[src/rtl/usb_rx_line_decoder_if.sv]
// Line-side sample inputs and decoded byte/status outputs of the USB receive line decoder.
// The master drives the line samples, and the slave is the decoder.
interface usb_rx_line_decoder_if;
   logic       dp;
   logic       dm;
   logic       sample_en;
   logic [7:0] rx_data;
   logic       rx_valid;
   logic       rx_active;
   logic       rx_error;
   logic       sync_detected;
   logic       eop_detected;

   modport master (
      output dp, dm, sample_en,
      input  rx_data, rx_valid, rx_active, rx_error, sync_detected, eop_detected
   );

   modport slave (
      input  dp, dm, sample_en,
      output rx_data, rx_valid, rx_active, rx_error, sync_detected, eop_detected
   );
endinterface

[src/rtl/usb_rx_line_decoder.sv]
// USB receive line decoder: NRZI decode, SYNC hunt, bit unstuffing, byte assembly and EOP
// detection, consuming one line sample per sample_en strobe.
module usb_rx_line_decoder #(
   parameter int unsigned IDLE_J_BITS  = 7,
   parameter int unsigned SYNC_TIMEOUT = 16
) (
   input logic                  clk,
   input logic                  nRST,
   usb_rx_line_decoder_if.slave bus
);

   typedef enum logic [2:0] {StIdle, StSyncHunt, StData, StEop, StErrWait} state_t;

   localparam logic [7:0] SyncLast  = 8'(SYNC_TIMEOUT - 1);
   localparam logic [7:0] IdleJLast = 8'(IDLE_J_BITS - 1);

   state_t     state;
   logic       prev_j;
   logic [7:0] sync_hist;
   logic [7:0] hunt_cnt;
   logic [2:0] bit_cnt;
   logic [2:0] ones_cnt;
   logic [7:0] shreg;
   logic [2:0] se0_cnt;
   logic       misaligned;
   logic [7:0] j_cnt;
   logic       err_se0;

   logic [7:0] rx_data_reg;
   logic       rx_valid_reg;
   logic       rx_active_reg;
   logic       rx_error_reg;
   logic       sync_reg;
   logic       eop_reg;

   logic       sym_j;
   logic       sym_k;
   logic       sym_se0;
   logic       sym_se1;
   logic       nrzi_bit;
   logic [7:0] hist_next;
   logic [7:0] shreg_next;

   assign sym_j      = bus.dp & ~bus.dm;
   assign sym_k      = ~bus.dp & bus.dm;
   assign sym_se0    = ~bus.dp & ~bus.dm;
   assign sym_se1    = bus.dp & bus.dm;
   assign nrzi_bit   = ~(sym_j ^ prev_j);
   assign hist_next  = {sync_hist[6:0], nrzi_bit};
   assign shreg_next = {nrzi_bit, shreg[7:1]};

   always_ff @(posedge clk or negedge nRST) begin
      if (!nRST) begin
         state         <= StIdle;
         prev_j        <= 1'b1;
         sync_hist     <= '0;
         hunt_cnt      <= '0;
         bit_cnt       <= '0;
         ones_cnt      <= '0;
         shreg         <= '0;
         se0_cnt       <= '0;
         misaligned    <= 1'b0;
         j_cnt         <= '0;
         err_se0       <= 1'b0;
         rx_data_reg   <= '0;
         rx_valid_reg  <= 1'b0;
         rx_active_reg <= 1'b0;
         rx_error_reg  <= 1'b0;
         sync_reg      <= 1'b0;
         eop_reg       <= 1'b0;
      end else begin
         rx_valid_reg <= 1'b0;
         rx_error_reg <= 1'b0;
         sync_reg     <= 1'b0;
         eop_reg      <= 1'b0;
         if (bus.sample_en) begin
            if (sym_j | sym_k) begin
               prev_j <= sym_j;
            end
            // Recovery counters start from zero on every entry into StErrWait.
            if (state != StErrWait) begin
               j_cnt   <= '0;
               err_se0 <= 1'b0;
            end
            case (state)
               StIdle: begin
                  if (sym_k) begin
                     // Padding with ones keeps the pattern from matching before 8 real bits.
                     sync_hist <= {7'h7f, nrzi_bit};
                     hunt_cnt  <= 8'd1;
                     state     <= StSyncHunt;
                  end
               end
               StSyncHunt: begin
                  if (sym_j | sym_k) begin
                     sync_hist <= hist_next;
                     hunt_cnt  <= hunt_cnt + 8'd1;
                     if (hist_next == 8'h01) begin
                        sync_reg      <= 1'b1;
                        rx_active_reg <= 1'b1;
                        bit_cnt       <= '0;
                        ones_cnt      <= 3'd1;
                        state         <= StData;
                     end else if (hunt_cnt == SyncLast) begin
                        state <= StIdle;
                     end
                  end else begin
                     state <= StIdle;
                  end
               end
               StData: begin
                  if (sym_se0) begin
                     se0_cnt    <= 3'd1;
                     misaligned <= (bit_cnt != 3'd0);
                     state      <= StEop;
                  end else if (sym_se1) begin
                     rx_error_reg <= 1'b1;
                     state        <= StErrWait;
                  end else if (ones_cnt == 3'd6) begin
                     if (nrzi_bit) begin
                        rx_error_reg <= 1'b1;
                        state        <= StErrWait;
                     end else begin
                        ones_cnt <= '0;
                     end
                  end else begin
                     ones_cnt <= nrzi_bit ? ones_cnt + 3'd1 : 3'd0;
                     shreg    <= shreg_next;
                     bit_cnt  <= bit_cnt + 3'd1;
                     if (bit_cnt == 3'd7) begin
                        rx_data_reg  <= shreg_next;
                        rx_valid_reg <= 1'b1;
                     end
                  end
               end
               StEop: begin
                  if (sym_se0) begin
                     if (se0_cnt == 3'd3) begin
                        rx_error_reg <= 1'b1;
                        state        <= StErrWait;
                     end else begin
                        se0_cnt <= se0_cnt + 3'd1;
                     end
                  end else if (sym_j) begin
                     eop_reg       <= 1'b1;
                     rx_error_reg  <= misaligned;
                     rx_active_reg <= 1'b0;
                     state         <= StIdle;
                  end else begin
                     rx_error_reg <= 1'b1;
                     state        <= StErrWait;
                  end
               end
               StErrWait: begin
                  if (sym_j) begin
                     err_se0 <= 1'b0;
                     j_cnt   <= j_cnt + 8'd1;
                     if (err_se0 || j_cnt == IdleJLast) begin
                        rx_active_reg <= 1'b0;
                        state         <= StIdle;
                     end
                  end else begin
                     j_cnt   <= '0;
                     err_se0 <= sym_se0;
                  end
               end
               default: state <= StIdle;
            endcase
         end
      end
   end

   assign bus.rx_data       = rx_data_reg;
   assign bus.rx_valid      = rx_valid_reg;
   assign bus.rx_active     = rx_active_reg;
   assign bus.rx_error      = rx_error_reg;
   assign bus.sync_detected = sync_reg;
   assign bus.eop_detected  = eop_reg;

endmodule

[src/flat_wrapper.sv]
// flat-port wrapper written by rule: the top's interface ports become plain ports
module usb_rx_line_decoder_flat 
#(
   parameter int unsigned IDLE_J_BITS  = 7,
   parameter int unsigned SYNC_TIMEOUT = 16
)
  (clk, nRST, bus_dp, bus_dm, bus_sample_en, bus_rx_data, bus_rx_valid, bus_rx_active, bus_rx_error, bus_sync_detected, bus_eop_detected);
  usb_rx_line_decoder_if bus_i ();
  input logic clk;
  input logic nRST;
  input wire logic [$bits(bus_i.dp)-1:0] bus_dp;
  input wire logic [$bits(bus_i.dm)-1:0] bus_dm;
  input wire logic [$bits(bus_i.sample_en)-1:0] bus_sample_en;
  output wire logic [$bits(bus_i.rx_data)-1:0] bus_rx_data;
  output wire logic [$bits(bus_i.rx_valid)-1:0] bus_rx_valid;
  output wire logic [$bits(bus_i.rx_active)-1:0] bus_rx_active;
  output wire logic [$bits(bus_i.rx_error)-1:0] bus_rx_error;
  output wire logic [$bits(bus_i.sync_detected)-1:0] bus_sync_detected;
  output wire logic [$bits(bus_i.eop_detected)-1:0] bus_eop_detected;
  assign bus_i.dp = bus_dp;
  assign bus_i.dm = bus_dm;
  assign bus_i.sample_en = bus_sample_en;
  assign bus_rx_data = bus_i.rx_data;
  assign bus_rx_valid = bus_i.rx_valid;
  assign bus_rx_active = bus_i.rx_active;
  assign bus_rx_error = bus_i.rx_error;
  assign bus_sync_detected = bus_i.sync_detected;
  assign bus_eop_detected = bus_i.eop_detected;
  usb_rx_line_decoder #(.IDLE_J_BITS(IDLE_J_BITS), .SYNC_TIMEOUT(SYNC_TIMEOUT)) u_core (.clk(clk), .nRST(nRST), .bus(bus_i));
endmodule
[config.mk]
export PLATFORM = ihp-sg13g2
export DESIGN_NAME = usb_rx_line_decoder_flat
export DESIGN_NICKNAME = d
export VERILOG_FILES = /design/src/rtl/usb_rx_line_decoder_if.sv /design/src/rtl/usb_rx_line_decoder.sv /design/src/flat_wrapper.sv
export SDC_FILE = /design/constraint.sdc
export NUM_CORES = 1
export LEC_CHECK = 0
export ABC_AREA = 1
export BUFFER_PORTS_ARGS = -buffer_cell sg13g2_buf_2
export CAP_MARGIN = 25
export CORE_MARGIN = 20
export CORE_UTILIZATION = 40
export DETAILED_ROUTE_END_ITERATION = 6
export PLACE_DENSITY_LB_ADDON = 0.08
export SLEW_MARGIN = 0
export SYNTH_ARGS = -nofsm -noshare
export SYNTH_HDL_FRONTEND = slang
export SYNTH_SLANG_ARGS = --single-unit
[constraint.sdc]
create_clock -name clk -period 1.35 [get_ports clk]
set_input_delay 0.135 -clock clk [delete_from_list [all_inputs] [get_ports clk]]
set_output_delay 0.135 -clock clk [all_outputs]
set_load 0.1 [all_outputs]
# [Word level (Yosys, flattened, before mapping)]
# Index checks and enable logic that the tools add are counted.
[word_totals] in_bits=5 output_inout_bits=13 regBits=59
[op_classes] reduce_logical=19 n_addsub=5 muxes=74 n_eq_ne=29 n_bitwise=12
[ops] operator="3-bit two-way mux" count=28
[ops] operator="8-bit two-way mux" count=5
[ops] operator="1-bit two-way mux" count=31
[ops] operator="3-bit case mux with 2 select lines" count=3
[ops] operator="8-bit by 1-bit adder with 8-bit output, second input constant" count=2
[ops] operator="2-bit by 1-bit != test with 1-bit output, second input constant" count=8
[ops] operator="8-bit case mux with 2 select lines" count=1
[ops] operator="8-bit AND reduction" count=2
[ops] operator="3-bit case mux with 5 select lines" count=1
[ops] operator="7-bit two-way mux" count=2
[ops] operator="7-bit case mux with 2 select lines" count=1
[ops] operator="7-bit AND reduction" count=2
[ops] operator="2-bit != test, second input constant" count=5
[ops] operator="5-bit AND reduction" count=2
[ops] operator="3-bit by 1-bit adder with 3-bit output, second input constant" count=3
[ops] operator="3-bit by 2-bit equality test with 1-bit output, second input constant" count=3
[ops] operator="3-bit equality test, second input constant" count=3
[ops] operator="8-bit by 1-bit equality test with 1-bit output, second input constant" count=1
[ops] operator="8-bit by 3-bit equality test with 1-bit output, second input constant" count=1
[ops] operator="8-bit by 4-bit equality test with 1-bit output, second input constant" count=1
[ops] operator="2-bit nonzero test" count=4
[ops] operator="3-bit != test, second input constant" count=2
[ops] operator="1-bit NOT" count=6
[ops] operator="6-bit AND reduction" count=1
[ops] operator="16 further kinds" count=21

# [Depth between registers and ports, before layout]
# Gate-level depths: netlist of the first run.
[depth] word_depth=9 depth_mapped=11 mapped_depth_nobuf=11

# [Least setup slack after synthesis of the first run]
# OpenSTA, ideal clock, no wires.
[synth_path] kind="register -> register" startpoint="reg u_core.state[1]" endpoint="reg u_core.rx_data_reg[5], in the netlist u_core.bus.rx_data[5]" required_time_ns=1.226 t_arrival_ns=1.043 stages_incl_launch_ff=10 setup_slack_ns=0.183 cell_sequence="dfrbpq_1 -> inv_1 -> nor3_2 -> inv_2 -> nor2_2 -> nand2_2 -> nor2_2 -> buf_8 -> nor2_1 -> a21oi_2"
[synth_via] elab_chain_len=2
[synth_lines] element="start, declared" line_no="usb_rx_line_decoder.sv:17" text="state_t state;"
[synth_lines] element="start signal, assigned" line_no="usb_rx_line_decoder.sv:54" text="state <= StIdle;"
[synth_lines] element="start signal, assigned" line_no="usb_rx_line_decoder.sv:91" text="state <= StSyncHunt;"
[synth_lines] element="start signal, assigned" line_no="usb_rx_line_decoder.sv:103" text="state <= StData;"
[synth_lines] element="3-bit by 2-bit equality test with 1-bit output" line_no="usb_rx_line_decoder.sv:85" text="case (state)"
[synth_lines] element="6-bit AND reduction (no source line)"
[synth_lines] element="end signal, assigned" line_no="usb_rx_line_decoder.sv:131" text="rx_data_reg <= shreg_next;"
[synth_lines] element="end, declared" line_no="usb_rx_line_decoder.sv:29" text="logic [7:0] rx_data_reg;"
# Every way passes these cells.
# A chain may end at the register's enable or synchronous reset.

# [Worst setup path after layout of the first run]
[layout_path] startpoint="reg u_core.state[2]" endpoint="reg u_core.sync_hist[0]"
[layout_via] elab_chain_len=3
[layout_lines] element="3-bit by 1-bit equality test with 1-bit output / 3-bit logical NOT (equally long branches)" line_no="usb_rx_line_decoder.sv:85"
[layout_lines] element="2-bit by 1-bit != test with 1-bit output (no source line) / 2-bit nonzero test (equally long branches)"
[layout_lines] element="4-bit AND reduction (no source line)"
[layout_lines] element="end signal, assigned" line_no="usb_rx_line_decoder.sv:89" text="sync_hist <= {7'h7f, nrzi_bit};"
[layout_lines] element="end signal, assigned" line_no="usb_rx_line_decoder.sv:96" text="sync_hist <= hist_next;"
[layout_lines] element="end, declared" line_no="usb_rx_line_decoder.sv:19" text="logic [7:0] sync_hist;"
# Parallel ways exist; a longest one is shown, timed or not.

==> results of run 1 <==
through the flow:
step / power, mW / utilization (%) / hold WS (ns) / std cells / worst slack, ns
after floorplan: 2.98 / - / 0.216 / 341 / 0.183
after global placement: 3.12 / 43.8 / 0.271 / 377 / 0.0883
after detailed placement: 3.12 / 43.8 / 0.276 / 377 / 0.0660
after CTS: 4.53 / 47.2 / 0.00641 / 400 / 0.113
after global routing: 4.68 / 47.2 / 0.00873 / 400 / 0.00996
final: 4.49 / 47.2 / 0.0114 / 400 / 0.129
cell families after synthesis:
logic type	share of synthesized area [%]
simple gates	26.0
compound gates	10.9
buf+inv	6.85
flops	55.3
mux	0.353
xor+xnor	0.565
how the worst min path moves through the flow:
| stage | to | startpoint | depth (start not counted) |
|---|---|---|---|
| global route | u_core.err_se0$_DFFE_PN0P_ | bus_sample_en | 2 |
| floorplan | u_core.err_se0$_DFFE_PN0P_ | bus_sample_en | 1 |
| global placement | u_core.se0_cnt[2]$_DFFE_PN0P_ | u_core.se0_cnt[2]$_DFFE_PN0P_ | 2 |
| finish | u_core.err_se0$_DFFE_PN0P_ | bus_sample_en | 2 |
| CTS | u_core.err_se0$_DFFE_PN0P_ | bus_sample_en | 2 |
| detailed placement | u_core.se0_cnt[2]$_DFFE_PN0P_ | u_core.se0_cnt[2]$_DFFE_PN0P_ | 2 |
where the power goes:
part,switching (mW),internal [mW],total (mW)
clock network,0.491,0.903,1.39
logic,0.345,0.153,0.497
registers,0.0784,2.52,2.60
total,0.914,3.58,4.49
cells in the final DEF (no fill, tap or decap), types with 2 or more instances in the layout:
cell type / netlist / final
inv_1: 52 / 58
nand2b_1: 3 / 3
nor2_1: 39 / 39
nand2_1: 78 / 77
a21oi_2: 3 / 3
nor2b_1: 2 / 2
nand2_2: 2 / 3
buf_4: 0 / 2
buf_1: 2 / 17
nand4_1: 6 / 6
nor3_1: 16 / 16
a21o_1: 4 / 4
a21oi_1: 16 / 16
a22oi_1: 8 / 8
o21ai_1: 26 / 26
nor2_2: 3 / 3
nor3_2: 2 / 2
dfrbpq_1: 58 / 58
buf_8: 2 / 16
nand3_1: 13 / 13
buf_2: 0 / 22
area by class of cell:
type | instances | area share (%)
clock buffer | 17 | 6.71
clock inverter | 6 | 0.559
inverter | 53 | 4.97
multi-input combinational | 226 | 33.4
sequential | 58 | 48.6
timing repair buffer | 40 | 5.78
routing by layer:
layer	share of wire (%)	global-route usage, %	up-vias
Metal5	0	0	-
Metal4	1.4	0	0
Metal3	48	8.95	23
Metal2	50	11.1	984
Metal1	-	-	1256
==> results.yml, run 1 <==
synth:
  netlist_area_um2: 5140
  yosysTopAreaCell: "dfrbpq_1"
  yosysUniqueCellTypes: 25
  yosys.area.top_type_share_pct: 55.3
  yosysSeqAreaShare_pct: 55.3
  avgSynthCellArea_um2: 15.1
  synth_common_cells: "nand2_1 (78), dfrbpq_1 (58), inv_1 (52)"
  synth_most_common_cell: "nand2_1"
  netlist_instances: 341
  synth.area.top_cells: "dfrbpq_1 (55%), nand2_1 (11%), inv_1 (5.5%), nor2_1 (5.5%), o21ai_1 (4.6%)"
  ys_ff_latch: 58
  ys.flop_type: "dfrbpq_1"
  ys.warnings.count: 1
  syn_nets: 346
setup_path:
  cp_slowest_stage_delay_ns: 0.22
  critical_path.endpoint: "u_core.sync_hist[0]$_DFFE_PN0P_"
  r2r_slack_ns: 0.13
  worst_ep_required_time_ns: 1.55
  r2r_cells: 9
  reg2reg_to: "u_core.sync_hist[0]$_DFFE_PN0P_"
  cp-start-kind: "flop"
  crit_fanout: 8
  crit_start: "u_core.state[2]$_DFFE_PN0P_"
  slowest_stage: "dfrbpq_1"
  path_class: "reg -> reg"
  worstSetupPathDepth: 9
  cp_data_arrival_time_ns: 1.42
  crit_family: "simple AND/OR/NAND/NOR gates"
  path_buf_inv: 3
  r2r-start: "u_core.state[2]$_DFFE_PN0P_"
  endpoint_kind: "flop"
  crit_chain: "nor2_1, inv_1, nor3_1, nor2_1, nand2_1, buf_1, buf_1, nand2_1, o21ai_1"
pwr:
  p_leak_nw: 428
  p_per_area_nw_per_um2: 769
  ir_worst_vdd_v: 0.00834
die:
  die_w_um: 153
  fp.dieH_um: 153
  ios: 18
  die-area_um2: 23500
  nWellTaps: 0
  rows: 29
  start_util_pct: 41.6
  core_um2: 12400
cts:
  cts.sink_count: 58
  cts-root-buf: "buf_4"
  hold_buffers: 0
  clkTransAtPathRegs_ns: 0.03
  numCtsBuffers: 17
  clockBufferDepth: 2
  clock_latency_ns: 0.33
  cts_resized: 0
  cts_tree: "built"
  h-tree-depth: 4
  postCtsSetupRepairBufs: 0
hold_path:
  hold_class: "in -> reg"
detailed_routing:
  vias: 2263
  detail_route.first_pass.iterations: 4
  wl_metal2_mm: 4.00
  vias_per_cell: 5.66
  postRouteWirelength_mm: 7.95
  drt_iter0_drc: 71
  dr_wl_metal3_mm: 3.83
  wl_per_cell_um: 19.9
  wl_metal4_um: 112
  ant_nets: 0
  drc: 0
status:
  status: "finished with violations"
  violations: "fanout limit"
grt:
  grt_first_pass_wirelength_mm: 13.2
  grt_pass1_vias: 2339
  grt_max_degree: 17
  antenna_found_initial: 0
  grt_use_total_pct: 4.96
  grt_overflow: 0
sta:
  drv_fanout: 1
  tightestPinTransition_ns: 0.250
  period_minus_slack_ns: 1.22
  hold_viol: 0
  setup_tns_ns: 0
  timing.final.crit_share_pct: 90.5
  relSlewSlack_pct: 90.0
  fmax_mhz: 819
  setup_violations: 0
  rsz0062_at_grt: "false"
  clock_skew_ns: 0.00208
  report.final.slew_viol_count: 0
final_layout:
  ff_latch_area_um2: 2840
  syn_to_final_growth_pct: 13.7
  nets: 401
  drive_gt1_share_pct: 13.3
  design_area_um2: 5840
  fill_cells: 776
  multi_input_area_um2: 1950
  antenna_cells: 0
place:
  place_area_um2: 5410
  dp_hpwl_mm: 6.01
  gp_congestion: 0.483
  port_buffers: 17
flow_run:
  max-cap-violations: 0
Note: power is estimated with default switching activity, not from simulation.
==> inputs of run 2 (changes only) <==
Settings changed: HOLD_SLACK_MARGIN from default to 0.05.
==> results.yml, run 2 (synthesized netlist as in run 1, its figures left out) <==
status:
  status: "finished with violations"
  violations: "fanout limit"
sta:
  tightestPinTransition_ns: 0.250
  report.final.slew_viol_count: 0
  setup_violations: 0
  timing.final.crit_share_pct: 90.6
  clock_skew_ns: 0.00221
  hold_viol: 0
  rsz0062_at_grt: "false"
  period_minus_slack_ns: 1.22
  fmax_mhz: 818
  setup_tns_ns: 0
  relSlewSlack_pct: 90.0
  drv_fanout: 1
  setup_ws_ns: 0.127
setup_path:
  cp_data_arrival_time_ns: 1.43
  r2r_slack_ns: 0.13
  r2r_cells: 8
  cp-start-kind: "flop"
  endpoint_kind: "flop"
  worst_ep_required_time_ns: 1.56
  reg2reg_to: "u_core.ones_cnt[1]$_DFFE_PN0P_"
  crit_fanout: 5
  path_class: "reg -> reg"
  r2r-start: "u_core.state[1]$_DFFE_PN0P_"
pwr:
  clkPwrFrac_pct: 31.0
  power_switching_uw: 914
  power_frac_comb_pct: 11.1
  finalPower_mw: 4.49
  p_int_mw: 3.58
  p_sw_share_pct: 20.3
  p_seq_share_pct: 57.8
  p_leak_nw: 427
  ir_worst_vdd_v: 0.00833
  p_per_area_nw_per_um2: 765
detailed_routing:
  ant_nets: 0
  wl_per_cell_um: 19.8
  wl_metal2_mm: 4.01
  top_layer: "Metal4"
  vias: 2257
  dr_wl_metal3_mm: 3.82
  postRouteWirelength_mm: 7.95
  vias_per_cell: 5.61
  detail_route.first_pass.iterations: 4
  drt_iter0_drc: 71
  wl_metal4_um: 108
  drc: 0
final_layout:
  layout_common_cells: "nand2_1 (77), inv_1 (58), dfrbpq_1 (58), nor2_1 (39), o21ai_1 (26)"
  fin_cells: 402
  syn_to_final_growth_pct: 14.3
  fill_cells: 771
  nets: 403
  design_area_um2: 5880
  drive_gt1_share_pct: 13.2
  layout.cells.most_common: "nand2_1"
  antenna_cells: 0
cts:
  clock_latency_ns: 0.33
  numCtsBuffers: 17
  clkTransAtPathRegs_ns: 0.03
  cts.sink_count: 58
  cts_tree: "built"
  clockBufferDepth: 2
  cts-root-buf: "buf_4"
  h-tree-depth: 4
die:
  rows: 29
  core_um2: 12400
  ios: 18
  start_util_pct: 41.6
  die-area_um2: 23500
  fp.dieH_um: 153
  die_w_um: 153
  nWellTaps: 0
place:
  placedCellCount: 377
  pre_cts_ws_ns: 0.0660
  port_buffers: 17
  gp_congestion: 0.483
  dp_hpwl_mm: 6.01
  place_area_um2: 5410
grt:
  grt_overflow: 0
  grt_pass1_vias: 2348
  grt_max_degree: 17
  antenna_found_initial: 0
  grt_first_pass_wirelength_mm: 13.2
  grt_use_total_pct: 4.96
hold_path:
  hold_start: "bus_dp"
  hold_class: "in -> reg"
  hold_depth: 4
  holdPathEnd: "u_core.prev_j$_DFFE_PN1P_"
flow_run:
  max-cap-violations: 0
run 2: cell types whose count changed in the layout (fill, tap and decap cells not counted), sizes merged:
cell and change:
dlygate4sd3 +2
run 2: worst max path at each step:
stage | start | to | slack (ns) | depth (start not counted)
final | u_core.state[1]$_DFFE_PN0P_ | u_core.ones_cnt[1]$_DFFE_PN0P_ | 0.13 | 8
after global routing | u_core.state[0]$_DFFE_PN0P_ | u_core.ones_cnt[1]$_DFFE_PN0P_ | 0.01 | 7
after detailed placement | bus_dm | u_core.bus.rx_data[4]$_DFFE_PN0P_ | 0.07 | 10
after global placement | bus_dm | u_core.shreg[1]$_DFFE_PN0P_ | 0.09 | 9
after CTS | u_core.state[1]$_DFFE_PN0P_ | u_core.bus.rx_data[4]$_DFFE_PN0P_ | 0.11 | 9
after floorplan | u_core.state[1]$_DFFE_PN0P_ | u_core.bus.rx_data[5]$_DFFE_PN0P_ | 0.18 | 9
run 2: final cells by class:
cell class | count | area (µm²) | share of cell area (%)
repair buffers | 42 | 370 | 6.30
flip-flops and latches | 58 | 2840 | 48.4
clock inverters | 6 | 32.7 | 0.556
inverters | 53 | 290 | 4.94
multi-input cells | 226 | 1950 | 33.2
clock buffers | 17 | 392 | 6.67
run 2: per-stage QoR:
stage,utilization (%),hold slack (ns)
2_1_floorplan,-,0.216
3_3_place_gp,43.8,0.271
3_5_place_dp,43.8,0.276
4_1_cts,47.5,0.0714
5_1_grt,47.5,0.0864
6_report,47.5,0.0824
run 2: metal layers:
metal | GRT usage (%) | vias to the layer above
Metal2 | 11.1 | 978
Metal1 | - | 1260
Metal5 | 0 | -
Metal4 | 0 | 0
Metal3 | 8.92 | 19
run 2: what timing repair did:
action | CTS | global route
hold buffers | 2 | 0
hold endpoints to repair | 5 | 0
setup endpoints to repair | 0 | 4
setup buffers | 0 | 0
resized for setup | 0 | 2
run 2: power groups by stage:
stage / combinational (mW) / sequential [mW] / clock, mW
floorplan: 0.337 / 2.64 / 0
global placement: 0.496 / 2.62 / 0
detailed placement: 0.501 / 2.62 / 0
CTS: 0.505 / 2.60 / 1.43
global route: 0.567 / 2.61 / 1.50
finish: 0.501 / 2.60 / 1.39
run 2: worst max-delay path: stages (launching register included):
cell      delay (ns)
dfrbpq_1        0.22
inv_1           0.08
nor3_2          0.15
buf_1           0.18
nand2_1         0.15
nand2b_1        0.13
nor2b_2         0.11
nand2_1         0.04
nand2_1         0.05
==> inputs of run 3 (changes only) <==
Settings changed: CELL_PAD_IN_SITES_DETAIL_PLACEMENT from default to 2, CELL_PAD_IN_SITES_GLOBAL_PLACEMENT from default to 2, CORE_UTILIZATION 40 to 39.
Clock period 1.35 ns to 1.4 ns, I/O delays scaled along.
==> results.yml, run 3 (synthesized netlist as in run 1, its figures left out) <==
hold_path:
  hold_depth: 4
  holdPathEnd: "u_core.prev_j$_DFFE_PN1P_"
  hold_class: "in -> reg"
  hold_start: "bus_dp"
detailed_routing:
  vias_per_cell: 5.70
  drt_iter0_drc: 105
  postRouteWirelength_mm: 9.81
  detail_route.first_pass.iterations: 4
  ant_nets: 0
  wl_per_cell_um: 24.0
  vias: 2326
  drc: 0
sta:
  period_minus_slack_ns: 1.28
  clock_skew_ns: 0.00391
  timing.final.crit_share_pct: 91.1
  hold_viol: 0
  setup_violations: 0
  drv_fanout: 1
  report.final.slew_viol_count: 0
  fmax_mhz: 784
  tightestPinTransition_ns: 0.301
  relSlewSlack_pct: 88.0
  fin_hold_ws_ns: 0.0931
setup_path:
  r2r_slack_ns: 0.12
  worst_ep_required_time_ns: 1.61
  cp_slowest_stage_delay_ns: 0.21
  cp-start-kind: "flop"
  path_class: "reg -> reg"
  r2r_cells: 10
  reg2reg_to: "u_core.ones_cnt[0]$_DFFE_PN0P_"
  path_buf_inv: 3
  cp_data_arrival_time_ns: 1.49
  crit_family: "simple AND/OR/NAND/NOR gates"
  r2r-start: "u_core.state[1]$_DFFE_PN0P_"
  slowest_stage: "dfrbpq_2"
  crit_chain: "inv_1, nor3_2, buf_1, nand2_2, o21ai_1, buf_2, nand2_1, nor2b_2, nand2_1, nand2_1"
  endpoint_kind: "flop"
  cp_common_cell: "nand2_1"
  crit_fanout: 6
final_layout:
  syn_to_final_growth_pct: 15.1
  layout.cells.most_common: "nand2_1"
  layout_common_cells: "nand2_1 (78), inv_1 (58), dfrbpq_1 (57), nor2_1 (39), o21ai_1 (26)"
  design_area_um2: 5920
  nets: 409
  drive_gt1_share_pct: 13.0
  fin_util_pct: 47.2
  fill_cells: 848
  antenna_cells: 0
grt:
  grt_pass1_vias: 2618
  grt_use_total_pct: 5.90
  grt_max_degree: 17
  antenna_found_initial: 0
  grt_first_pass_wirelength_mm: 16.1
  grt_overflow: 0
die:
  ios: 18
  nWellTaps: 0
  die-area_um2: 24000
  rows: 29
  start_util_pct: 41.0
  die_w_um: 155
  fp.dieH_um: 155
  core_um2: 12500
cts:
  cts_tree: "built"
  h-tree-depth: 4
  clockBufferDepth: 2
  cts-root-buf: "buf_4"
  clkTransAtPathRegs_ns: 0.03
  clock_latency_ns: 0.33
  numCtsBuffers: 17
  cts.sink_count: 58
place:
  gp_congestion: 0.478
  place_area_um2: 5430
  dp_hpwl_mm: 7.35
  port_buffers: 17
status:
  violations: "fanout limit"
  status: "finished with violations"
pwr:
  finalPower_mw: 4.39
  ir_worst_vdd_v: 0.0136
  p_leak_nw: 426
  p_per_area_nw_per_um2: 741
flow_run:
  max-cap-violations: 0
run 3: worst min-delay path: stages:
cell and delay, ns:
buf_2 0.08, nor2_1 0.07, nand2_1 0.04, o21ai_1 0.05
run 3: metrics by stage:
step                setup slack [ns]  instances  TNS (ns)
floorplan                      0.233        341         0
global placement              0.0893        380         0
detailed placement            0.0699        380         0
CTS                           0.0471        405         0
global route                -0.00633        408  -0.00633
finish                         0.124        408         0
run 3: how the worst max path moves through the flow:
stage                                startpoint                           endpoint  slack, ns  depth (start not counted)
floorplan           u_core.state[1]$_DFFE_PN0P_  u_core.bus.rx_data[5]$_DFFE_PN0P_       0.23                          9
global placement    u_core.state[0]$_DFFE_PN0P_     u_core.ones_cnt[0]$_DFFE_PN0P_       0.09                          6
detailed placement  u_core.state[1]$_DFFE_PN0P_     u_core.ones_cnt[1]$_DFFE_PN0P_       0.07                          7
CTS                 u_core.state[1]$_DFFE_PN0P_     u_core.ones_cnt[1]$_DFFE_PN0P_       0.05                          7
global route        u_core.state[1]$_DFFE_PN0P_  u_core.bus.rx_data[2]$_DFFE_PN0P_     -0.006                          9
finish              u_core.state[1]$_DFFE_PN0P_     u_core.ones_cnt[0]$_DFFE_PN0P_       0.12                         10
run 3: final cells by class:
cell class	instances	area, µm²	area share (%)
Clock buffer	17	392	6.62
Clock inverter	6	32.7	0.552
Inverter	53	290	4.91
Multi-Input combinational cell	226	1950	32.9
Sequential cell	58	2840	48.1
Timing Repair Buffer	48	414	6.99
run 3: report_power, final:
| part | switching, mW | internal, mW | total [mW] |
|---|---|---|---|
| Clock | 0.494 | 0.872 | 1.37 |
| Sequential | 0.0808 | 2.43 | 2.51 |
| Combinational | 0.350 | 0.158 | 0.509 |
run 3: layer usage:
layer   global-route usage [%]  part of all wire [%]  routed length, µm  vias to the layer above
Metal2                    15.3                    57               5590                     1036
Metal3                    9.06                    42               4160                       17
Metal1                       -                     -                  -                     1273
Metal4                       0                  0.59                 58                        0
Metal5                       0                     0                  0                        -
run 3: what timing repair did:
action / CTS / global route
hold buffers: 2 / 0
setup buffers: 0 / 3
gates resized for setup: 0 / 4
hold endpoints to repair: 5 / 0
endpoints found under the setup margin: 0 / 15
